File: config.mk
export PLATFORM = ihp-sg13g2
export DESIGN_NAME = dds_channel_scheduler_flat
export DESIGN_NICKNAME = d
export VERILOG_FILES = /design/src/rtl/dds_pkg.sv /design/src/rtl/dds_channel_scheduler_if.sv /design/src/rtl/dds_channel_regs.sv /design/src/rtl/dds_channel_scheduler.sv /design/src/flat_wrapper.sv
export SDC_FILE = /design/constraint.sdc
export NUM_CORES = 1
export LEC_CHECK = 0
export BUFFER_PORTS_ARGS = -buffer_cell sg13g2_buf_2
export CAP_MARGIN = 0
export CORE_UTILIZATION = 35
export CTS_CLUSTER_DIAMETER = 30
export DETAILED_ROUTE_END_ITERATION = 16
export PLACE_DENSITY = 0.6
export SYNTH_ARGS = -nofsm -noshare
export SYNTH_HDL_FRONTEND = slang
export SYNTH_SLANG_ARGS = --single-unit
File: constraint.sdc
create_clock -name clk -period 7 [get_ports clk]
set_clock_uncertainty 0.05 [all_clocks]
set_input_delay 0.35 -clock clk [delete_from_list [all_inputs] [get_ports clk]]
set_output_delay 0.35 -clock clk [all_outputs]
set_load 0.01 [all_outputs]
File: src/rtl/dds_pkg.sv
// Shared types, default sizes and helpers for the DDS channel scheduler.
package dds_pkg;

    localparam int DEF_N     = 8;
    localparam int DEF_NCH   = 4;
    localparam int DEF_ACC_W = 24;

    typedef enum logic [1:0] {
        IDLE  = 2'd0,
        SCAN  = 2'd1,
        DRAIN = 2'd2
    } state_t;

    function automatic int ch_w(input int nch);
        return (nch > 1) ? $clog2(nch) : 1;
    endfunction

endpackage

File: src/rtl/dds_channel_scheduler_if.sv
// Configuration write bus between the register host (master) and the scheduler (slave).
interface dds_channel_scheduler_if #(
    parameter int N     = dds_pkg::DEF_N,
    parameter int NCH   = dds_pkg::DEF_NCH,
    parameter int ACC_W = dds_pkg::DEF_ACC_W
);

    localparam int CHW = dds_pkg::ch_w(NCH);

    logic             cfg_valid;
    logic             cfg_ready;
    logic [CHW-1:0]   cfg_ch;
    logic [ACC_W-1:0] cfg_ftw;
    logic [N:0]       cfg_amp;
    logic             cfg_en;
    logic             cfg_phase_clr;

    modport master (
        output cfg_valid, cfg_ch, cfg_ftw, cfg_amp, cfg_en, cfg_phase_clr,
        input  cfg_ready
    );

    modport slave (
        input  cfg_valid, cfg_ch, cfg_ftw, cfg_amp, cfg_en, cfg_phase_clr,
        output cfg_ready
    );

endinterface

File: src/rtl/dds_channel_regs.sv
// Per-channel FTW/amplitude/enable/accumulator storage with one write port,
// one slot-indexed read port and an accumulate strobe for the slot being read.
module dds_channel_regs
    import dds_pkg::*;
#(
    parameter int N     = DEF_N,
    parameter int NCH   = DEF_NCH,
    parameter int ACC_W = DEF_ACC_W,
    parameter int CHW   = ch_w(NCH)
) (
    input  logic             clk,
    input  logic             reset,
    input  logic             wr_valid,
    input  logic [CHW-1:0]   wr_ch,
    input  logic [ACC_W-1:0] wr_ftw,
    input  logic [N:0]       wr_amp,
    input  logic             wr_en,
    input  logic             wr_phase_clr,
    input  logic [CHW-1:0]   rd_slot,
    input  logic             acc_stb,
    output logic [N:0]       rd_phase,
    output logic [N:0]       rd_amp,
    output logic             rd_en
);

    logic [ACC_W-1:0] ftw_q [NCH];
    logic [ACC_W-1:0] ftw_d [NCH];
    logic [ACC_W-1:0] acc_q [NCH];
    logic [ACC_W-1:0] acc_d [NCH];
    logic [N:0]       amp_q [NCH];
    logic [N:0]       amp_d [NCH];
    logic             en_q  [NCH];
    logic             en_d  [NCH];

    // Writes only happen while idle and accumulation only while scanning,
    // so the two never collide; the write is applied last regardless.
    always_comb begin
        ftw_d = ftw_q;
        acc_d = acc_q;
        amp_d = amp_q;
        en_d  = en_q;
        if (acc_stb) begin
            acc_d[rd_slot] = acc_q[rd_slot] + ftw_q[rd_slot];
        end
        if (wr_valid) begin
            ftw_d[wr_ch] = wr_ftw;
            amp_d[wr_ch] = wr_amp;
            en_d[wr_ch]  = wr_en;
            if (wr_phase_clr) begin
                acc_d[wr_ch] = '0;
            end
        end
    end

    always_ff @(posedge clk or posedge reset) begin
        if (reset) begin
            for (int i = 0; i < NCH; i++) begin
                ftw_q[i] <= '0;
                acc_q[i] <= '0;
                amp_q[i] <= '0;
                en_q[i]  <= 1'b0;
            end
        end else begin
            ftw_q <= ftw_d;
            acc_q <= acc_d;
            amp_q <= amp_d;
            en_q  <= en_d;
        end
    end

    assign rd_phase = acc_q[rd_slot][ACC_W-1 -: N+1];
    assign rd_amp   = amp_q[rd_slot];
    assign rd_en    = en_q[rd_slot];

endmodule

File: src/rtl/dds_channel_scheduler.sv
// Time-multiplexes one external phase/amplitude converter across NCH DDS channels,
// one slot per clock per sample tick, and registers each enabled channel's product.
module dds_channel_scheduler
    import dds_pkg::*;
#(
    parameter int N     = DEF_N,
    parameter int NCH   = DEF_NCH,
    parameter int ACC_W = DEF_ACC_W,
    parameter int CHW   = ch_w(NCH)
) (
    input  logic                    clk,
    input  logic                    reset,
    input  logic                    smp_tick,
    input  logic                    ovr_clr,
    dds_channel_scheduler_if.slave  cfg,
    output logic [N:0]              lut_phase,
    output logic [N:0]              lut_amp,
    input  logic [2*N+1:0]          lut_data,
    output logic                    smp_valid,
    output logic [CHW-1:0]          smp_ch,
    output logic [2*N+1:0]          smp_data,
    output logic                    busy,
    output logic                    overrun
);

    state_t         state_q, state_d;
    logic [CHW-1:0] slot_q, slot_d;
    logic           overrun_q, overrun_d;
    logic           smp_valid_q, smp_valid_d;
    logic [CHW-1:0] smp_ch_q, smp_ch_d;
    logic [2*N+1:0] smp_data_q, smp_data_d;

    logic           wr_accept;
    logic           slot_active;
    logic [N:0]     rd_phase;
    logic [N:0]     rd_amp;
    logic           rd_en;

    // Configuration is frozen for the whole frame by only accepting writes in IDLE.
    assign cfg.cfg_ready = (state_q == IDLE);
    assign wr_accept     = cfg.cfg_valid && cfg.cfg_ready;
    assign busy          = (state_q != IDLE);
    assign slot_active   = (state_q == SCAN) && rd_en;

    dds_channel_regs #(
        .N     (N),
        .NCH   (NCH),
        .ACC_W (ACC_W),
        .CHW   (CHW)
    ) u_regs (
        .clk          (clk),
        .reset        (reset),
        .wr_valid     (wr_accept),
        .wr_ch        (cfg.cfg_ch),
        .wr_ftw       (cfg.cfg_ftw),
        .wr_amp       (cfg.cfg_amp),
        .wr_en        (cfg.cfg_en),
        .wr_phase_clr (cfg.cfg_phase_clr),
        .rd_slot      (slot_q),
        .acc_stb      (slot_active),
        .rd_phase     (rd_phase),
        .rd_amp       (rd_amp),
        .rd_en        (rd_en)
    );

    // Converter inputs come straight from flopped slot state; idle or disabled slots present zero.
    assign lut_phase = slot_active ? rd_phase : '0;
    assign lut_amp   = slot_active ? rd_amp   : '0;

    always_comb begin
        state_d = state_q;
        slot_d  = slot_q;
        unique case (state_q)
            IDLE: begin
                if (smp_tick) begin
                    state_d = SCAN;
                    slot_d  = '0;
                end
            end
            SCAN: begin
                slot_d = slot_q + 1'b1;
                if (slot_q == CHW'(NCH - 1)) begin
                    state_d = DRAIN;
                end
            end
            DRAIN: begin
                state_d = IDLE;
            end
            default: begin
                state_d = IDLE;
            end
        endcase
    end

    // A tick that lands mid-frame is dropped; a coincident clear loses to the new overrun.
    always_comb begin
        overrun_d = overrun_q;
        if (ovr_clr) begin
            overrun_d = 1'b0;
        end
        if (smp_tick && busy) begin
            overrun_d = 1'b1;
        end
    end

    always_comb begin
        smp_valid_d = slot_active;
        smp_ch_d    = smp_ch_q;
        smp_data_d  = smp_data_q;
        if (slot_active) begin
            smp_ch_d   = slot_q;
            smp_data_d = lut_data;
        end
    end

    always_ff @(posedge clk or posedge reset) begin
        if (reset) begin
            state_q     <= IDLE;
            slot_q      <= '0;
            overrun_q   <= 1'b0;
            smp_valid_q <= 1'b0;
            smp_ch_q    <= '0;
            smp_data_q  <= '0;
        end else begin
            state_q     <= state_d;
            slot_q      <= slot_d;
            overrun_q   <= overrun_d;
            smp_valid_q <= smp_valid_d;
            smp_ch_q    <= smp_ch_d;
            smp_data_q  <= smp_data_d;
        end
    end

    assign overrun   = overrun_q;
    assign smp_valid = smp_valid_q;
    assign smp_ch    = smp_ch_q;
    assign smp_data  = smp_data_q;

endmodule

File: src/flat_wrapper.sv
// flat-port wrapper written by rule: the top's interface ports become plain ports
module dds_channel_scheduler_flat import dds_pkg::*;
#(
    parameter int N     = DEF_N,
    parameter int NCH   = DEF_NCH,
    parameter int ACC_W = DEF_ACC_W,
    parameter int CHW   = ch_w(NCH)
)
  (clk, reset, smp_tick, ovr_clr, lut_phase, lut_amp, lut_data, smp_valid, smp_ch, smp_data, busy, overrun, cfg_cfg_valid, cfg_cfg_ch, cfg_cfg_ftw, cfg_cfg_amp, cfg_cfg_en, cfg_cfg_phase_clr, cfg_cfg_ready);
  dds_channel_scheduler_if #(.N(N), .NCH(NCH), .ACC_W(ACC_W)) cfg_i ();
  input  logic clk;
  input  logic reset;
  input  logic smp_tick;
  input  logic ovr_clr;
  output logic [N:0] lut_phase;
  output logic [N:0] lut_amp;
  input  logic [2*N+1:0] lut_data;
  output logic smp_valid;
  output logic [CHW-1:0] smp_ch;
  output logic [2*N+1:0] smp_data;
  output logic busy;
  output logic overrun;
  input wire logic [$bits(cfg_i.cfg_valid)-1:0] cfg_cfg_valid;
  input wire logic [$bits(cfg_i.cfg_ch)-1:0] cfg_cfg_ch;
  input wire logic [$bits(cfg_i.cfg_ftw)-1:0] cfg_cfg_ftw;
  input wire logic [$bits(cfg_i.cfg_amp)-1:0] cfg_cfg_amp;
  input wire logic [$bits(cfg_i.cfg_en)-1:0] cfg_cfg_en;
  input wire logic [$bits(cfg_i.cfg_phase_clr)-1:0] cfg_cfg_phase_clr;
  output wire logic [$bits(cfg_i.cfg_ready)-1:0] cfg_cfg_ready;
  assign cfg_i.cfg_valid = cfg_cfg_valid;
  assign cfg_i.cfg_ch = cfg_cfg_ch;
  assign cfg_i.cfg_ftw = cfg_cfg_ftw;
  assign cfg_i.cfg_amp = cfg_cfg_amp;
  assign cfg_i.cfg_en = cfg_cfg_en;
  assign cfg_i.cfg_phase_clr = cfg_cfg_phase_clr;
  assign cfg_cfg_ready = cfg_i.cfg_ready;
  dds_channel_scheduler #(.N(N), .NCH(NCH), .ACC_W(ACC_W), .CHW(CHW)) u_core (.clk(clk), .reset(reset), .smp_tick(smp_tick), .ovr_clr(ovr_clr), .cfg(cfg_i), .lut_phase(lut_phase), .lut_amp(lut_amp), .lut_data(lut_data), .smp_valid(smp_valid), .smp_ch(smp_ch), .smp_data(smp_data), .busy(busy), .overrun(overrun));
endmodule
==> results_dict.tcl, run 1 <==
set metrics [dict create \
    gp_congestion 0.459 \
    stdcell_area_mm2 0.0291 \
    cts_root_buf "buf_8" \
    yosys_warnings 1 \
    fin_util 0.447 \
    hold_start "ovr_clr" \
    placed_area_mm2 0.0242 \
    die_area_mm2 0.0854 \
    setup_ws_ns 3.30 \
    cts_tree "built" \
    yosysTopAreaCellShare 0.546 \
    synth_common_cells "dfrbpq_1 (258), mux2_1 (156), nor2_1 (105)" \
    drt-total-wl_um 46200 \
    min_path_type "primary input to flop" \
    slew_headroom 0.758 \
    grt_antenna_before_repair 0 \
    syn_nets 1122 \
    rr_worst_depth 15 \
    synth_cells 1062 \
    max_freq_mhz 270 \
    cts.repair.resized 0 \
    io_buffers 101 \
    hold_violations 0 \
    antenna_left 0 \
    finalNetCount 1358 \
    grt_pass1_wl_um 70800 \
    taps 0 \
    clk_pin_slew_ns 0.02 \
    yosysUniqueCellTypes 32 \
    min_to "u_core.overrun" \
    arrival_ns 3.90 \
    crit_required_ns 7.20 \
    setup_viol 0 \
    insertion_delay_ns 0.40 \
    drc 0 \
    rr_startpoint "u_core.slot_q[0]" \
    status "finished with violations" \
    antenna_cells 0 \
    yosysTopAreaCell "dfrbpq_1" \
    cp_max_fo 8 \
    initial_utilization 0.356 \
    synth.area.top_cells "dfrbpq_1 (55%), mux2_1 (12%), mux4_1 (9.5%)" \
    htree_levels 4 \
    r2r_end "u_core.u_regs.acc_q[23]" \
    grt_util_all_layers 0.0709 \
    grt_overflow_total 0 \
    fillers 3647 \
    numCtsBuffers 89 \
    rows 67 \
    period_share 0.528 \
    max-cap-violations 0 \
    yosysMostFrequentCell "dfrbpq_1" \
    reg2reg_slack_ns 3.30 \
    routed_via_density 6.60 \
    min_period_ns 3.70 \
    die_w_um 292 \
    holdPathStages 3 \
    violations "fanout limit" \
    first_pass_iters 5 \
    coreArea_mm2 0.0650 \
    synth_ff_type "dfrbpq_1" \
    yosys_register_bits 258 \
    die_h_um 292 \
    drv_fanout 1 \
    syn-cell-area_mm2 0.0232 \
    avgRoutedWirePerCell_um 34.1 \
    ys_seq_area_frac 0.546 \
    cts_setup_buffers 0 \
    worstSetupPathType "flop to flop" \
    clock-sinks 258 \
    worst_setup_path_end_kind "flop" \
    rsz0062_at_grt "no" \
    syn_avg_cell_area_um2 21.8 \
    ctsHoldBuffers 0 \
    vias 8923 \
    grt_start_max_net_pins 17 \
    synthToLayoutAreaGrowth_pct 25.5 \
    worst_slew_pin_slew_ns 0.607 \
    startpoint_type "flop" \
    drive_above_1_share 0.166 \
    ios 102 \
    timing.setup.tns_ns 0 \
    cts_buffer_depth 3 \
    first_iter_violations 407 \
    maxSlewViolCount 0 \
    place_ws_ns 3.32 \
    post-dp-hpwl_um 33500 \
    grt_pass1_vias 9638 \
]
## metal layers
| metal | global-route usage | wire length, um | vias to the layer above |
|---|---|---|---|
| Metal4 | 0.000100 | 587 | 2 |
| Metal1 | - | - | 4588 |
| Metal3 | 0.119 | 21400 | 120 |
| Metal5 | 0 | 3 | - |
| Metal2 | 0.169 | 24200 | 4213 |
## flip-flops by register name, indices dropped and copies added (netlist names)
| signal | cells |
|---|---|
| u_core.state_q | 2 |
| u_core.smp_data | 18 |
| u_core.slot_q | 2 |
| u_core.u_regs.amp_q | 36 |
| u_core.smp_valid | 1 |
| u_core.smp_ch | 2 |
| u_core.u_regs.acc_q | 96 |
| u_core.u_regs.ftw_q | 96 |
| u_core.u_regs.en_q | 4 |
| u_core.overrun | 1 |
## cell usage in the layout, fill, tap and decap left out, types with 2 or more instances in the layout
cell type and instances:
a21oi_1 71, buf_8 11, xnor2_1 31, o21ai_1 47
buf_16 96, inv_2 14, nor3_1 4, mux4_1 58
a21o_1 6, mux2_1 156, nand2_1 78, and3_1 2
nand3b_1 2, buf_2 101, or2_1 16, or3_1 4
buf_1 124, inv_1 45, a22oi_1 6, nor2b_1 22
and2_1 23, nand2b_1 4, xor2_1 15, a221oi_1 29
nor2_1 105, nand3_1 17, nand4_1 2, dfrbpq_1 258
## layout make-up
cell class / count / area, um^2 / area share
clock buffers: 107 / 4610 / 0.159
clock inverters: 38 / 238 / 0.00818
inverters: 22 / 120 / 0.00412
multi-input cells: 702 / 9640 / 0.332
flip-flops and latches: 258 / 12600 / 0.435
repair buffers: 225 / 1820 / 0.0625
## cells by family after synthesis
kind of cell,count (synthesis),share of synthesized area
and+or+nand+nor,283,0.0991
DFF,258,0.546
muxes,214,0.218
AOI/OAI and AO/OA,159,0.0705
buffers and inverters,102,0.0385
xor gates and xnor gates,46,0.0288
## worst max path at each step
stage	from	slack, ns	cells past startpoint	endpoint
2_1_floorplan	reset	2.03	1	u_core.overrun
3_3_place_gp	u_core.slot_q[0]	3.38	15	u_core.u_regs.acc_q[23]
3_5_place_dp	u_core.slot_q[0]	3.32	15	u_core.u_regs.acc_q[23]
4_1_cts	u_core.slot_q[0]	3.26	15	u_core.u_regs.acc_q[71]
5_1_grt	u_core.slot_q[0]	2.95	15	u_core.u_regs.acc_q[71]
6_report	u_core.slot_q[0]	3.30	15	u_core.u_regs.acc_q[23]
## metrics by stage
stage                     instances  hold slack (ns)
after floorplan                1062            0.216
after global placement         1207            0.230
after detailed placement       1207            0.232
after CTS                      1352           0.0570
after global routing           1352           0.0225
final                          1352           0.0864
## worst max-delay path, stage by stage (launching register included)
cell,delay [ns]
dfrbpq_1,0.28
buf_1,0.33
buf_1,0.34
mux4_1,0.28
a22oi_1,0.11
nand3b_1,0.16
a221oi_1,0.48
nor4_2,0.14
o21ai_1,0.30
o21ai_1,0.17
nor2b_2,0.13
a221oi_1,0.22
or3_1,0.17
nand3_1,0.18
o21ai_1,0.14
a21oi_1,0.06
Power of run 1 is left out: the tool's default activity adds up to more than one toggle a clock period on the data nets, which glitch-free logic cannot reach.
==> run 2, diff against run 1 <==
Settings changed: PLACE_DENSITY 0.6 to 0.62.
Clock period 7 ns to 3 ns, I/O delays scaled along.
==> run 2 against run 1 <==
Effect of this change: critical endpoint is now u_core.u_regs.acc_q[69]; routed wire length increased by 0.45%; sequential share of layout area decreased by 1.6 points; global-route usage increased by 0.072 points; non-clock buffer count increased by 77; final cell count increased by 5.3%; via count increased by 2.7%; register-to-register slack got worse by 3.1 ns; the run still ends with fanout limit unresolved; maximum frequency increased by 31%; worst hold slack improved by 0.031 ns.
==> results_dict.tcl, run 2 (synthesis gave the netlist of run 1 again) <==
set metrics [dict create \
    status "finished with violations" \
    violations "fanout limit" \
    path_depth 15 \
    max-cap-violations 0 \
    routed_via_density 6.44 \
    min_period_ns 2.82 \
    rr_worst_depth 15 \
    whs_ns 0.117 \
    drt-total-wl_um 46400 \
    cts_root_buf "buf_8" \
    post-dp-hpwl_um 34000 \
    cts_buffer_depth 3 \
    worstSetupPathType "flop to flop" \
    grt_util_all_layers 0.0716 \
    io_buffers 101 \
    slew_headroom 0.821 \
    period_share 0.938 \
    critPathTopFamily "compound AO/OA/AOI/OAI gates" \
    cts_tree "built" \
    worst_slew_pin_slew_ns 0.448 \
    worst_setup_path_end_kind "flop" \
    maxSlewViolCount 0 \
    r2r_end "u_core.u_regs.acc_q[69]" \
    rows 67 \
    drv_fanout 1 \
    avgRoutedWirePerCell_um 32.6 \
    synthToLayoutAreaGrowth_pct 30.2 \
    final_common_cell "dfrbpq_1" \
    finalNetCount 1437 \
    die_area_mm2 0.0854 \
    insertion_delay_ns 0.39 \
    crit_required_ns 3.19 \
    first_pass_iters 4 \
    layout_common_cells "dfrbpq_1 (256), mux2_1 (156), buf_1 (125)" \
    holdPathStages 3 \
    max_stage_delay_ns 0.27 \
    cpMostUsedCell "o21ai_1" \
    setup_viol 0 \
    taps 0 \
    clk_pin_slew_ns 0.02 \
    startpoint_type "flop" \
    coreArea_mm2 0.0650 \
    htree_levels 4 \
    hold_violations 0 \
    reg2reg_slack_ns 0.18 \
    grt_overflow_total 0 \
    reg_top3 "u_core.u_regs.acc_q: 96 flops, u_core.u_regs.ftw_q: 96 flops, u_core.u_regs.amp_q: 36 flops" \
    hold_start "cfg_cfg_ch[1]" \
    min_path_type "primary input to flop" \
    arrival_ns 3.01 \
    die_w_um 292 \
    drive_above_1_share 0.171 \
    cp_slowest_cell "dfrbpq_2" \
    drc 0 \
    cp_max_fo 8 \
    grt_start_max_net_pins 17 \
    rr_startpoint "u_core.slot_q[0]" \
    grt_pass1_wl_um 72300 \
    rsz0062_at_grt "no" \
    gp_congestion 0.462 \
    die_h_um 292 \
    antenna_cells 0 \
    antenna_left 0 \
    min_to "u_core.u_regs.ftw_q[52]" \
    grt_antenna_before_repair 0 \
    ios 102 \
    first_iter_violations 462 \
    max_freq_mhz 355 \
    timing.setup.tns_ns 0 \
    numCtsBuffers 91 \
    cts_setup_buffers 0 \
    initial_utilization 0.356 \
    path_buf_inv 2 \
    grt_pass1_vias 10100 \
    critical_path.cell_chain "buf_2 -> buf_1 -> mux4_1 -> a22oi_1 -> and3_1 -> nand2_1 -> a221oi_1 -> o21ai_1 -> o21ai_1 -> nand3b_1 -> and2_1 -> o21ai_1 -> o21ai_1 -> xnor2_1 -> a221oi_1" \
    clock-sinks 258 \
    vias 9160 \
]
-- run 2: area by class of cell --
type / count / area [um^2]
clock buffers: 105 / 4570
fillers: 3613 / 34900
inverters: 22 / 122
flip-flops and latches: 258 / 12600
multi-input cells: 702 / 9640
clock inverters: 34 / 216
repair buffers: 302 / 2970
-- run 2: how the worst max path moves through the flow --
| stage | start | to | slack [ns] |
|---|---|---|---|
| floorplan | reset | u_core.overrun | 0.39 |
| global placement | u_core.slot_q[0] | u_core.u_regs.acc_q[45] | 0.16 |
| detailed placement | u_core.slot_q[0] | u_core.u_regs.acc_q[69] | 0.09 |
| CTS | u_core.slot_q[0] | u_core.u_regs.acc_q[69] | 0.06 |
| global route | u_core.slot_q[0] | u_core.u_regs.acc_q[69] | 0.0007 |
| finish | u_core.slot_q[0] | u_core.u_regs.acc_q[69] | 0.18 |
-- run 2: routing by layer --
layer | routed length [um] | GRT usage | vias to the layer above
Metal1 | - | - | 4719
Metal2 | 24500 | 0.170 | 4305
Metal3 | 21200 | 0.120 | 136
Metal4 | 711 | 0.000501 | 0
Metal5 | 0 | 0 | -
-- run 2: what timing repair did --
action	CTS	global route
endpoints found under the hold margin	160	0
endpoints found under the setup margin	0	20
hold buffers	57	0
resized for setup	0	5
-- run 2: through the flow --
stage | utilization | cell area, um^2 | setup WS (ns) | std cells
3_5_place_dp | 0.376 | 24400 | 0.0893 | 1227
6_report | 0.464 | 30200 | 0.185 | 1423
4_1_cts | 0.464 | 30100 | 0.0624 | 1423
5_1_grt | 0.464 | 30200 | 0.000732 | 1423
3_3_place_gp | 0.376 | 24400 | 0.157 | 1227
2_1_floorplan | - | 23200 | 0.387 | 1062
-- run 2: worst reg2reg max path, stage by stage (launching register included) --
cell and delay (ns):
dfrbpq_2 0.27, buf_2 0.22, buf_1 0.18, mux4_1 0.21, a22oi_1 0.11, and3_1 0.16
nand2_1 0.12, a221oi_1 0.19, o21ai_1 0.12, o21ai_1 0.15, nand3b_1 0.16, and2_1 0.13
o21ai_1 0.15, o21ai_1 0.11, xnor2_1 0.18, a221oi_1 0.17
Power of run 2 is left out for the same reason.
